$ cat src/rtl/i2s_transmitter.sv
// I2S bus master: serializes stereo samples from a one-frame holding buffer onto BCLK/LRCLK/SDOUT.
// Data is MSB-first with a one-BCLK delay. SDOUT and LRCLK update only on BCLK falling edges.
module i2s_transmitter #(
  parameter int SAMPLE_WIDTH = 18,
  parameter int SLOT_BITS    = 32,
  parameter int BCLK_DIV     = 4
) (
  input  logic                           clk,
  input  logic                           reset,
  input  logic signed [SAMPLE_WIDTH-1:0] sample_l,
  input  logic signed [SAMPLE_WIDTH-1:0] sample_r,
  input  logic                           sample_valid,
  output logic                           sample_ready,
  output logic                           BCLK,
  output logic                           LRCLK,
  output logic                           SDOUT,
  output logic                           frame_start,
  output logic                           underrun
);
  localparam int FRAME_BITS = 2 * SLOT_BITS;
  localparam int CNT_W      = $clog2(FRAME_BITS);
  localparam int DIV_W      = (BCLK_DIV > 1) ? $clog2(BCLK_DIV) : 1;
  localparam logic [CNT_W-1:0] CNT_LAST = CNT_W'(FRAME_BITS - 1);
  localparam logic [CNT_W-1:0] CNT_SLOT = CNT_W'(SLOT_BITS);
  localparam logic [DIV_W-1:0] DIV_LAST = DIV_W'(BCLK_DIV - 1);

  logic [DIV_W-1:0]               div_cnt_q, div_cnt_d;
  logic [CNT_W-1:0]               bit_cnt_q, bit_cnt_d;
  logic                           bclk_q, bclk_d;
  logic                           lrclk_q, lrclk_d;
  logic                           sdout_q, sdout_d;
  logic                           frame_start_q, frame_start_d;
  logic                           underrun_q, underrun_d;
  logic                           hold_full_q, hold_full_d;
  logic signed [SAMPLE_WIDTH-1:0] hold_l_q, hold_l_d, hold_r_q, hold_r_d;
  logic signed [SAMPLE_WIDTH-1:0] frame_l_q, frame_l_d, frame_r_q, frame_r_d;
  logic signed [SAMPLE_WIDTH-1:0] slot;
  logic                           div_end, fall, load, accept;
  int                             k;

  always_comb begin
    div_end       = (div_cnt_q == DIV_LAST);
    fall          = div_end && bclk_q;
    load          = fall && (bit_cnt_q == CNT_LAST);
    accept        = sample_valid && !hold_full_q;
    div_cnt_d     = div_end ? '0 : div_cnt_q + 1'b1;
    bclk_d        = div_end ? ~bclk_q : bclk_q;
    bit_cnt_d     = bit_cnt_q;
    lrclk_d       = lrclk_q;
    sdout_d       = sdout_q;
    frame_start_d = 1'b0;
    underrun_d    = 1'b0;
    frame_l_d     = frame_l_q;
    frame_r_d     = frame_r_q;
    hold_l_d      = hold_l_q;
    hold_r_d      = hold_r_q;
    slot          = '0;
    k             = 0;

    if (fall) begin
      bit_cnt_d = (bit_cnt_q == CNT_LAST) ? '0 : bit_cnt_q + 1'b1;
      lrclk_d   = (bit_cnt_d >= CNT_SLOT);
      k         = int'(bit_cnt_d) % SLOT_BITS;
      slot      = lrclk_d ? frame_r_q : frame_l_q;
      // Slot position 0 is the one-BCLK delay; positions past the sample are padding zeros.
      sdout_d   = 1'b0;
      for (int i = 0; i < SAMPLE_WIDTH; i++) begin
        if (k == SAMPLE_WIDTH - i) sdout_d = slot[i];
      end
    end

    if (load) begin
      frame_start_d = 1'b1;
      if (hold_full_q) begin
        frame_l_d = hold_l_q;
        frame_r_d = hold_r_q;
      end else begin
        frame_l_d  = '0;
        frame_r_d  = '0;
        underrun_d = 1'b1;
      end
    end

    if (accept) begin
      hold_l_d = sample_l;
      hold_r_d = sample_r;
    end
    // An accept coinciding with an empty-buffer load keeps the new pair for the next frame.
    hold_full_d = accept || (hold_full_q && !load);
  end

  always_ff @(posedge clk or negedge reset) begin
    if (!reset) begin
      div_cnt_q     <= '0;
      bit_cnt_q     <= CNT_LAST;
      bclk_q        <= 1'b0;
      lrclk_q       <= 1'b0;
      sdout_q       <= 1'b0;
      frame_start_q <= 1'b0;
      underrun_q    <= 1'b0;
      hold_full_q   <= 1'b0;
      hold_l_q      <= '0;
      hold_r_q      <= '0;
      frame_l_q     <= '0;
      frame_r_q     <= '0;
    end else begin
      div_cnt_q     <= div_cnt_d;
      bit_cnt_q     <= bit_cnt_d;
      bclk_q        <= bclk_d;
      lrclk_q       <= lrclk_d;
      sdout_q       <= sdout_d;
      frame_start_q <= frame_start_d;
      underrun_q    <= underrun_d;
      hold_full_q   <= hold_full_d;
      hold_l_q      <= hold_l_d;
      hold_r_q      <= hold_r_d;
      frame_l_q     <= frame_l_d;
      frame_r_q     <= frame_r_d;
    end
  end

  assign sample_ready = ~hold_full_q;
  assign BCLK         = bclk_q;
  assign LRCLK        = lrclk_q;
  assign SDOUT        = sdout_q;
  assign frame_start  = frame_start_q;
  assign underrun     = underrun_q;
endmodule

$ cat config.mk
export PLATFORM = ihp-sg13g2
export DESIGN_NAME = i2s_transmitter
export DESIGN_NICKNAME = d
export VERILOG_FILES = /design/src/rtl/i2s_transmitter.sv
export SDC_FILE = /design/constraint.sdc
export NUM_CORES = 1
export LEC_CHECK = 0
export ABC_AREA = 0
export ABC_CLOCK_PERIOD_IN_PS = 3480
export BUFFER_PORTS_ARGS = -buffer_cell sg13g2_buf_2
export CAP_MARGIN = 20
export CORE_ASPECT_RATIO = 0.7
export CORE_MARGIN = 24
export CORE_UTILIZATION = 48
export CTS_CLUSTER_DIAMETER = 100
export DETAILED_ROUTE_END_ITERATION = 10
export PLACE_DENSITY = 0.74
export SETUP_SLACK_MARGIN = 0.5
export SLEW_MARGIN = 30
export SYNTH_ARGS = -nofsm -noshare
export SYNTH_HDL_FRONTEND = slang
export SYNTH_SLANG_ARGS = --single-unit
$ cat constraint.sdc
create_clock -name clk -period 3.48 [get_ports clk]
set_clock_uncertainty 0.15 [all_clocks]
set_input_delay 0.522 -clock clk [delete_from_list [all_inputs] [get_ports clk]]
set_output_delay 0.522 -clock clk [all_outputs]
set_load 0.01 [all_outputs]
# ---- Yosys cells after proc, flatten, opt, wreduce, memory -nomap -nowiden
# Cells that the tools add are included.
dict set report classes {
  n_reduce_logical 7
  n_lt_le_gt_ge 1
  addsub 2
  mux 26
  n_eq_ne 20
  bitwise_logic 2
}
# cell count
set ops {}
lappend ops {{== test 5 bit, second input constant} 11}
lappend ops {{2-to-1 mux 18 bit} 3}
lappend ops {{2-to-1 mux 1 bit} 21}
lappend ops {{== test 5 x 4 -> 1 bit, second input constant} 4}
lappend ops {{== test 5 x 3 -> 1 bit, second input constant} 2}
lappend ops {{adder 6 x 1 -> 6 bit, second input constant} 1}
lappend ops {{== test 6 bit, second input constant} 1}
lappend ops {{>= comparator 6 bit, second input constant} 1}
lappend ops {{2-to-1 mux 6 bit} 1}
lappend ops {{== test 5 x 2 -> 1 bit, second input constant} 1}
lappend ops {{logical AND 1 bit} 4}
lappend ops {{adder 2 x 1 -> 2 bit, second input constant} 1}
lappend ops {{== test 2 bit, second input constant} 1}
lappend ops {{zero test 1 bit} 2}
lappend ops {{2-to-1 mux 2 bit} 1}
lappend ops {{inverter 1 bit} 2}
lappend ops {{logical OR 1 bit} 1}
dict set report word_totals {
  in_bits 39
  out_inout_bits 6
  elab_cells 70
  ff_bits 86
}

# ---- Logic depth before layout (Yosys ltp)
# Gate-level depths: netlist of the first run.
dict set report logic_depth {
  ltp_word 22
  mapped_depth 9
}

# ---- Worst setup path before layout of the first run
# No wires, ideal clock.
dict set report synth_timing {
  kind {register -> register}
  from {register bit_cnt_q[1]}
  to {register sdout_q, in the netlist SDOUT}
  t_arrival_ns 1.274
  setup_time_ns 0.124
  path_stages_with_launch 9
  synth_period_minus_slack_ns 1.548
  path_slack_ns 1.932
  cell_sequence {dfrbpq_1 > buf_8 > or4_1 > buf_4 > o21ai_1 > nand2_2 > mux2_1 > a21o_1 > or4_1}
}
dict set report synth_via {
  elab_chain_cells 22
  elab_cells_between_ends 41
  classes_between {add/sub: 1; order compare: 1; eq/ne: 19; mux: 20}
}
# item line
set synth_rtl {}
lappend synth_rtl {{from (decl)} 28} ;# logic [CNT_W-1:0] bit_cnt_q, bit_cnt_d;
lappend synth_rtl {{from (signal assigned)} 108} ;# bit_cnt_q <= bit_cnt_d;
lappend synth_rtl {{adder 6 x 1 -> 6 bit or == test 6 bit (tied branches)} 61} ;# bit_cnt_d = (bit_cnt_q == CNT_LAST) ? '0 : bit_cnt_q + 1'b1;
lappend synth_rtl {{2-to-1 mux 6 bit (*)} 61}
lappend synth_rtl {{>= comparator 6 bit} 62} ;# lrclk_d = (bit_cnt_d >= CNT_SLOT);
lappend synth_rtl {{2-to-1 mux 18 bit} 64} ;# slot = lrclk_d ? frame_r_q : frame_l_q;
lappend synth_rtl {{2-to-1 mux 1 bit (17 in series)} 68} ;# if (k == SAMPLE_WIDTH - i) sdout_d = slot[i];
lappend synth_rtl {{2-to-1 mux 1 bit (*)} 68}
lappend synth_rtl {{to (signal assigned)} 111} ;# sdout_q <= sdout_d;
lappend synth_rtl {{to (decl)} 31} ;# logic sdout_q, sdout_d;
# Mark *: on every way between the ends. The rest lies on a longest branch, timed or not.
# A chain may end at the register's enable or synchronous reset.

# ---- Worst setup path in the final report of the first run
dict set report layout_timing {
  from {register bit_cnt_q[1]}
  to {register frame_l_q[2]}
}
dict set report layout_via {
  elab_chain_cells 2
}
# item line
set layout_rtl {}
lappend layout_rtl {{== test 6 bit} 44} ;# load = fall && (bit_cnt_q == CNT_LAST);
lappend layout_rtl {{logical AND 1 bit} 44}
lappend layout_rtl {{to (signal assigned)} 117} ;# frame_l_q <= frame_l_d;
lappend layout_rtl {{to (decl)} 36} ;# logic signed [SAMPLE_WIDTH-1:0] frame_l_q, frame_l_d, frame_r_q, frame_r_d;
# No other way between the ends.

==> impl_metrics.csv, run 1 <==
group,metric,value,unit
sta,slew_headroom,85.53,%
critical_path,reg2reg_setup_slack,1370,ps
global_route,busiest_layer,"Metal2",
yosys,syn_inst,377,
sta,worst_slew_pin_slew,362.9,ps
pwr,pwr_density_cell,368.4,mW/mm2
cts,cts_buffers,17,
finish,fillers,729,
global_route,use_metal3,10.84,%
global_route,grt_max_degree,17,
drt,antenna_left,0,
sta,drv_slew,0,
sta,rsz0062_at_grt,"no",
worst_hold_path,hold_start,"LRCLK",
critical_path,crit_required,3480,ps
critical_path,crit_fanout,8,
sta,hold_viol,0,
critical_path,r2r_start,"bit_cnt_q[1]",
yosys,yosysTopAreaCell,"dfrbpq_1",
cts,cts_tree,"built",
status,status,"complete, but fails checks",
drt,drt-wirelength-per-cell,25.76,um
finish,drive_gt1_share,13.30,%
global_route,grt_overflow,0,
pwr,p_int,2.590,mW
cts,post-cts-setup-buffers,0,
yosys,yosys.area.top_type_share,58.52,%
floorplan,core,0.01434,mm2
worst_hold_path,hp-class,"flip-flop to flip-flop",
pwr,switching_power,542.7,uW
sta,finalCriticalPeriod,2109,ps
cts,cts_sinks,86,
yosys,ys_ff_latch,86,
cts,cts.repair.resized,0,
finish,antennaDiodeCount,0,
pwr,power.share.combinational,10.1,%
cts,postCtsHoldBufs,0,
yosys,yosysWarnings,1,
yosys,syn-num-nets,416,
finish,nets,497,
floorplan,die_area,0.02925,mm2
cts,clk_latency,300,ps
floorplan,num_rows,26,
yosys,synth.distinct_cells,30,
critical_path,endpoint_kind,"flip-flop",
yosys,ys_seq_area_share,58.52,%
cts,cts-root-buf,"buf_8",
yosys,synthesis.area,0.007200,mm2
global_route,metal4_usage,0.04682,%
place,gp_routability_congestion,0.5146,
place,place_inst,439,
drt,drt-pass1-iter-count,4,
sta,post-route-period-util,60.59,%
critical_path,timing.critical_path.to,"frame_l_q[2]",
sta,setup_ws,1371,ps
drt,vias,2825,
pwr,clock_power_share,32.0,%
floorplan,n_tap_cell,0,
critical_path,crit_type,"flip-flop to flip-flop",
place,place_ws,1409,ps
global_route,grt_pass1_vias,3123,
cts,htreeDepth,4,
pwr,pwr-share-seq,57.9,%
status,violations,"fanout limit",
place,dp_hpwl,9364,um
drt,routed_via_density,6.062,
yosys,avgSynthCellArea,19.10,um2
pwr,swShare,17.32,%
pwr,peakVddDrop,4752,uV
floorplan,ioPinCount,45,
floorplan,die_w,194.4,um
cts,clk_pin_slew,30,ps
pwr,finalPower,3.134,mW
floorplan,start_util,50.20,%
critical_path,startpoint,"bit_cnt_q[1]",
yosys,synth.area.top_cells,"dfrbpq_1 (59%), mux2_1 (11%), nand2_1 (8.2%), o21ai_1 (6.7%), buf_1 (2.4%)",
run,maxCapViolations,0,
critical_path,reg2reg_depth,9,
global_route,grt_pass1_wl,19360,um
critical_path,rr_endpoint,"frame_l_q[2]",
critical_path,arrival,2110,ps
drt,wirelength,12010,um
finish,final_cells,466,
cts,ctsLongestPathBuffers,2,
pwr,leakagePower,426.8,nW
sta,tns,0,ps
global_route,grtUsageTotal,5.927,%
place,place.port_buffers,44,
global_route,use_metal2,13.03,%
critical_path,startpoint_type,"flip-flop",
sta,setup_viol,0,
sta,clock.fmax,0.4743,GHz
sta,fanout_violations,1,
drt,drt_iter0_drc,162,
finish,area_delta_synth_final,18.15,%
floorplan,fp.dieH,150.5,um
global_route,grt_antenna_before_repair,0,
drt,drc_errors,0,
placed cells by master, fill, tap and decap left out, drive strengths merged:
cell and n:
nor2 8, or4 2, and2 2, a221oi 3, xnor2 5, nor2b 5, nand3b 3, xor2 1
a21oi 3, o21ai 53, nand4 6, buf 107, dfrbpq 86, and4 2, nand2 82, and3 2
mux4 1, a21o 4, or2 2, inv 19, nor3 5, nand3 8, nand2b 7, or3 1
nor4 4, mux2 45
power groups by stage:
| stage | clock network (mW) | registers (mW) | logic [mW] |
|---|---|---|---|
| 2_1_floorplan | 0 | 1.78 | 0.242 |
| 6_report | 1.00 | 1.81 | 0.316 |
| 3_5_place_dp | 0 | 1.83 | 0.316 |
| 4_1_cts | 1.02 | 1.82 | 0.319 |
| 5_1_grt | 1.06 | 1.84 | 0.360 |
| 3_3_place_gp | 0 | 1.82 | 0.307 |
synth_stat cells:
library cell and instances:
dfrbpq_1 86, nand2_1 81, o21ai_1 53, mux2_1 45, buf_1 24, inv_1 9
nand3_1 8, nor2_1 8, nand2b_1 7, nand4_1 6, nor2b_1 5, nor3_1 5
xnor2_1 5, a21o_1 4, nor4_1 4, a21oi_1 3, a221oi_1 3, nand3b_1 3
and2_1 2, and3_1 2, and4_1 2, buf_2 2, or2_1 2, or4_1 2
buf_4 1, buf_8 1, mux4_1 1, nand2_2 1, or3_1 1, xor2_1 1
flip-flops by register name, summed over array words and instances (netlist names):
register and count:
LRCLK 1, div_cnt_q 2, SDOUT 1, underrun 1, frame_start 1, BCLK 1, hold_full_q 1, bit_cnt_q 6
frame_l_q 18, hold_l_q 18, hold_r_q 18, frame_r_q 18
metrics by stage:
stage          hold WS, ps  utilization [%]  cell area, um2
5_1_grt              146.1            59.31            8506
4_1_cts              131.4            59.31            8506
3_3_place_gp         119.2            53.71            7702
6_report             128.2            59.31            8506
3_5_place_dp         123.3            53.71            7702
2_1_floorplan        108.8                -            7200
worst max-delay path, cell delays in order, from the launching register on:
cell and delay (ps):
dfrbpq_1 200, buf_1 160, nor2_1 160, nor2b_1 190, and2_1 140, nand4_1 340, buf_1 210, buf_1 160
buf_1 140, o21ai_1 110
worst min-delay path by stage:
stage,slack (ps),depth (start not counted),to
floorplan,110,1,div_cnt_q[1]
global placement,120,1,div_cnt_q[0]
detailed placement,120,1,div_cnt_q[1]
CTS,130,1,div_cnt_q[1]
global route,150,2,frame_r_q[12]
finish,130,2,LRCLK
per-layer routing:
layer / part of all wire (%) / vias up / wire [um]
Metal5: 0.20 / - / 24
Metal4: 2.3 / 2 / 272
Metal3: 50 / 50 / 6030
Metal1: - / 1533 / -
Metal2: 47 / 1240 / 5679
cells by family (layout without fill, tap and decap cells):
logic type | after synthesis | in the layout | share of synthesized area [%]
flip-flops | 86 | 86 | 58.52
AO/OA/AOI/OAI | 63 | 63 | 8.367
AND/OR/NAND/NOR | 139 | 139 | 16.15
buffers and inverters | 37 | 126 | 3.881
XOR/XNOR | 6 | 6 | 1.210
multiplexers | 46 | 46 | 11.87
cell type report:
cell class | instances | area (um2) | area share [%]
clock buffers | 17 | 749.3 | 8.810
clock inverters | 10 | 54.43 | 0.6399
inverters | 9 | 48.99 | 0.5759
multi-input cells | 254 | 2707 | 31.83
flip-flops and latches | 86 | 4213 | 49.53
repair buffers | 90 | 733.0 | 8.618
(Power assumes the default switching activity.)
==> run 2, diff against run 1 <==
ABC_CLOCK_PERIOD_IN_PS = 1700   (was 3480)
PLACE_DENSITY = 0.77   (was 0.74)
clock period = 1.7 ns   (was 3.48 ns; I/O delays follow)
==> run 2 against run 1 <==
  * The run still ends with fanout limit unresolved
  * Combinational power is 140% higher
  * Global-route usage is 0.57 points higher
  * Critical path depth is 2 lower
  * Clock-buffer cell count stayed put
  * Sequential power is 110% higher
  * First-iteration DRC count is 17% higher
  * Core utilization is 8.5 points higher
  * Power is 110% higher
  * Final cell count is 14% higher
  * Critical endpoint is now SDOUT
==> impl_metrics.csv, run 2 (synthesized netlist as in run 1, its figures left out) <==
group,metric,value,unit
status,status,"complete, but fails checks",
status,violations,"fanout limit",
floorplan,n_tap_cell,0,
critical_path,timing.critical_path.to,"SDOUT",
critical_path,reg2reg_depth,7,
place,gp_routability_congestion,0.4961,
critical_path,arrival,1500,ps
global_route,grt_pass1_wl,21360,um
drt,routed_via_density,6.070,
floorplan,die_area,0.02925,mm2
cts,cts_tree,"built",
sta,drv_slew,0,
floorplan,die_w,194.4,um
critical_path,rr_endpoint,"SDOUT",
drt,drt_iter0_drc,190,
cts,cts-root-buf,"buf_8",
global_route,grtUsageTotal,6.492,%
finish,area_delta_synth_final,35.01,%
drt,vias,3223,
drt,drc_errors,0,
cts,ctsLongestPathBuffers,2,
critical_path,r2r_start,"bit_cnt_q[2]",
floorplan,num_rows,26,
sta,clock.fmax,0.6765,GHz
global_route,grt_max_degree,17,
global_route,grt_overflow,0,
finish,final_cells,531,
place,place_inst,453,
pwr,leakagePower,385.7,nW
pwr,peakVddDrop,14210,uV
place,place.port_buffers,44,
sta,setup_viol,0,
critical_path,endpoint_kind,"flip-flop",
floorplan,ioPinCount,45,
drt,wirelength,14100,um
finish,antennaDiodeCount,0,
critical_path,startpoint,"bit_cnt_q[2]",
critical_path,startpoint_type,"flip-flop",
cts,clk_latency,290,ps
finish,final_cell_mix,"dfrbpq_1 (81), nand2_1 (66), o21ai_1 (53)",
cts,cts_buffers,17,
finish,fin_area,0.009720,mm2
global_route,grt_pass1_vias,3289,
sta,worst_slew_pin_slew,242.1,ps
cts,cts_sinks,86,
sta,slew_headroom,90.35,%
cts,htreeDepth,4,
floorplan,fp.dieH,150.5,um
sta,post-route-period-util,86.96,%
sta,tns,0,ps
worst_hold_path,hold_depth,2,
drt,drt-wirelength-per-cell,26.54,um
global_route,grt_antenna_before_repair,0,
place,dp_hpwl,9680,um
sta,rsz0062_at_grt,"yes",
worst_hold_path,hp-class,"primary input to flip-flop",
critical_path,reg2reg_setup_slack,220,ps
floorplan,core,0.01434,mm2
run,maxCapViolations,0,
place,dpl-instance-area,0.007831,mm2
finish,fillers,608,
floorplan,start_util,50.20,%
cts,clk_pin_slew,30,ps
sta,finalCriticalPeriod,1478,ps
critical_path,crit_type,"flip-flop to flip-flop",
sta,holdWs,9.379,ps
drt,drt-pass1-iter-count,4,
sta,fanout_violations,1,
critical_path,crit_fanout,8,
finish,layout_commonest_cell,"dfrbpq_1",
pwr,pwr_density_cell,674.2,mW/mm2
drt,antenna_left,0,
finish,nets,562,
sta,hold_viol,0,
critical_path,crit_required,1720,ps
finish,drive_gt1_share,22.03,%
## run 2: power by group
part / total (mW) / internal (mW) / switching [mW]
clock: 2.06 / 1.42 / 0.639
sequential: 3.73 / 3.50 / 0.229
combinational: 0.760 / 0.456 / 0.304
total: 6.55 / 5.38 / 1.17
## run 2: through the flow
stage               setup WS (ps)  power, mW  utilization, %
floorplan                   152.5      4.149               -
global placement            158.6      4.371           54.61
detailed placement          123.8      4.405           54.61
CTS                         258.4      6.539           64.41
global route                143.5      6.806           67.78
finish                      221.7      6.553           67.78
## run 2: per-layer routing
| metal | part of all wire, % | up-vias | wire, um | track usage [%] |
|---|---|---|---|---|
| Metal1 | - | 1666 | - | - |
| Metal3 | 45 | 100 | 6360 | 10.92 |
| Metal5 | 0.13 | - | 19 | 0 |
| Metal4 | 3.5 | 3 | 500 | 0.01561 |
| Metal2 | 51 | 1454 | 7215 | 15.55 |
## run 2: cell type report
cell class | count | area (um2) | area share (%)
sequential | 86 | 4222 | 43.44
multi-input combinational | 254 | 2781 | 28.62
timing repair buffer | 155 | 1858 | 19.12
clock buffer | 17 | 749.3 | 7.710
clock inverter | 10 | 54.43 | 0.5600
inverter | 9 | 54.43 | 0.5600
## run 2: critical path: stages, from the launching register on
cell      delay (ps)
dfrbpq_2         200
or4_1            250
buf_4            120
nor2_2            70
mux2_1           170
a221oi_1         150
a21oi_1           90
or4_1            160
## run 2: worst min-delay path by stage
stage / from / to / slack, ps
after floorplan: div_cnt_q[1] / div_cnt_q[1] / 110
after global placement: div_cnt_q[1] / div_cnt_q[1] / 120
after detailed placement: frame_l_q[10] / frame_l_q[10] / 130
after CTS: sample_l[12] / hold_l_q[12] / 0.9
after global routing: sample_l[4] / hold_l_q[4] / 0.2
final: sample_r[10] / hold_r_q[10] / 9
## run 2: what timing repair did
item	in CTS	in global routing
setup buffers	12	8
hold buffers	26	5
pin swaps	2	34
endpoints found under the setup margin	66	62
gates resized for setup	26	53
endpoints found under the hold margin	26	5
==> run 3, diff against run 2 <==
PLACE_DENSITY = 0.72   (was 0.77)
==> run 3 against run 2 <==
  * The flow still finishes with violations (fanout limit)
  * Sequential power about the same
  * Non-clock buffer count is 3 higher
  * Register-to-register slack lost 20 ps
  * Combinational power is 1% lower
  * Via count shrank 1.7%
  * First-iteration DRC count shrank 30%
  * Clock-buffer cell count is the same
  * Sequential cell count stayed put
  * Sequential share of layout area increased by 0.17 points
  * Setup slack got worse by 25 ps
  * Routed wire length down 5.0%
  * Critical path type unchanged
  * Largest power group unchanged
==> impl_metrics.csv, run 3 (synthesized netlist as in run 1, its figures left out) <==
group,metric,value,unit
cts,htreeDepth,4,
worst_hold_path,hold_end,"hold_l_q[2]",
sta,setup_ws,197.1,ps
drt,drc_errors,0,
drt,routed_via_density,5.934,
sta,drv_slew,0,
sta,hold_viol,0,
floorplan,core,0.01434,mm2
drt,drt-pass1-iter-count,4,
floorplan,start_util,50.20,%
drt,vias,3169,
critical_path,rr_endpoint,"SDOUT",
place,place_inst,457,
floorplan,die_area,0.02925,mm2
finish,drive_gt1_share,19.66,%
cts,cts_tree,"built",
cts,ctsLongestPathBuffers,2,
cts,clk_latency,290,ps
sta,fanout_violations,1,
global_route,grt_pass1_wl,21330,um
drt,drt_iter0_drc,133,
drt,wirelength,13400,um
worst_hold_path,hold_depth,2,
finish,layout_commonest_cell,"dfrbpq_1",
pwr,peakVddDrop,6570,uV
run,maxCapViolations,0,
critical_path,r2r_start,"bit_cnt_q[1]",
finish,final_cells,534,
global_route,grt_pass1_vias,3409,
floorplan,n_tap_cell,0,
sta,slew_headroom,90.64,%
critical_path,reg2reg_depth,6,
sta,tns,0,ps
global_route,grt_antenna_before_repair,0,
sta,holdWs,7.775,ps
drt,wirelength_metal2,6759,um
critical_path,reg2reg_setup_slack,200,ps
status,status,"complete, but fails checks",
pwr,pwr_density_cell,673.3,mW/mm2
critical_path,arrival,1530,ps
pwr,finalPower,6.512,mW
status,violations,"fanout limit",
critical_path,startpoint_type,"flip-flop",
global_route,grtUsageTotal,6.489,%
sta,finalCriticalPeriod,1503,ps
critical_path,crit_fanout,4,
finish,antennaDiodeCount,0,
cts,cts_buffers,17,
cts,cts_sinks,86,
sta,worst_slew_pin_slew,234.7,ps
finish,nets,565,
cts,clk_pin_slew,30,ps
drt,metal3_length,6168,um
pwr,leakagePower,379.8,nW
global_route,grt_overflow,0,
place,dp_hpwl,9601,um
place,place.port_buffers,44,
drt,metal4_length,427,um
sta,post-route-period-util,88.40,%
critical_path,crit_type,"flip-flop to flip-flop",
floorplan,die_w,194.4,um
place,gp_routability_congestion,0.5169,
finish,area_delta_synth_final,34.35,%
critical_path,crit_required,1720,ps
worst_hold_path,hp-class,"primary input to flip-flop",
global_route,grt_max_degree,17,
sta,clock.fmax,0.6654,GHz
drt,antenna_left,0,
drt,drt-wirelength-per-cell,25.08,um
worst_hold_path,hold_start,"sample_l[2]",
finish,final_cell_mix,"dfrbpq_1 (83), nand2_1 (81), buf_2 (59)",
sta,rsz0062_at_grt,"yes",
cts,cts-root-buf,"buf_8",
floorplan,num_rows,26,
floorplan,fp.dieH,150.5,um
sta,setup_viol,0,
floorplan,ioPinCount,45,
critical_path,endpoint_kind,"flip-flop",
place,place_ws,162.2,ps
## run 3: worst max-delay path by stage
stage | to | depth (start not counted) | slack [ps] | startpoint
3_3_place_gp | SDOUT | 7 | 210 | bit_cnt_q[0]
3_5_place_dp | frame_l_q[15] | 7 | 160 | div_cnt_q[0]
2_1_floorplan | SDOUT | 8 | 150 | bit_cnt_q[1]
5_1_grt | SDOUT | 7 | 150 | bit_cnt_q[1]
4_1_cts | SDOUT | 6 | 220 | bit_cnt_q[1]
6_report | SDOUT | 6 | 200 | bit_cnt_q[1]
## run 3: worst max-delay path, cell delays in order, from the launching register on
cell and delay (ps):
dfrbpq_2 190, or4_1 270, o21ai_1 180, nand2_2 140
mux2_1 150, a21o_1 110, or4_1 190
## run 3: power breakdown
part           internal, mW  switching [mW]
sequential             3.50           0.208
clock                  1.42           0.630
combinational         0.452           0.298
total                  5.38            1.14
## run 3: what timing repair did
item | 4_1_cts | 5_1_grt
setup buffers | 13 | 4
gates resized for setup | 49 | 11
hold endpoints to repair | 32 | 1
pin swaps | 4 | 14
hold buffers | 32 | 1
setup endpoints to repair | 71 | 45
## run 3: metal layers
metal   vias to the layer above  share of wire, %  GRT usage (%)
Metal5                        -              0.29              0
Metal4                        8               3.2              0
Metal3                       88                46          10.91
Metal2                     1401                50          15.56
Metal1                     1672                 -              -
## run 3: per-stage QoR
stage / area [um2] / utilization, %
6_report: 9673 / 67.45
5_1_grt: 9673 / 67.45
4_1_cts: 9558 / 66.65
3_5_place_dp: 7864 / 54.83
3_3_place_gp: 7864 / 54.83
2_1_floorplan: 7216 / -
## run 3: cell type report
cell class	count	area, um2
Fill cell	643	4668
Sequential cell	86	4218
Clock inverter	10	54.43
Inverter	9	61.69
Multi-Input combinational cell	254	2729
Clock buffer	17	749.3
Timing Repair Buffer	158	1860
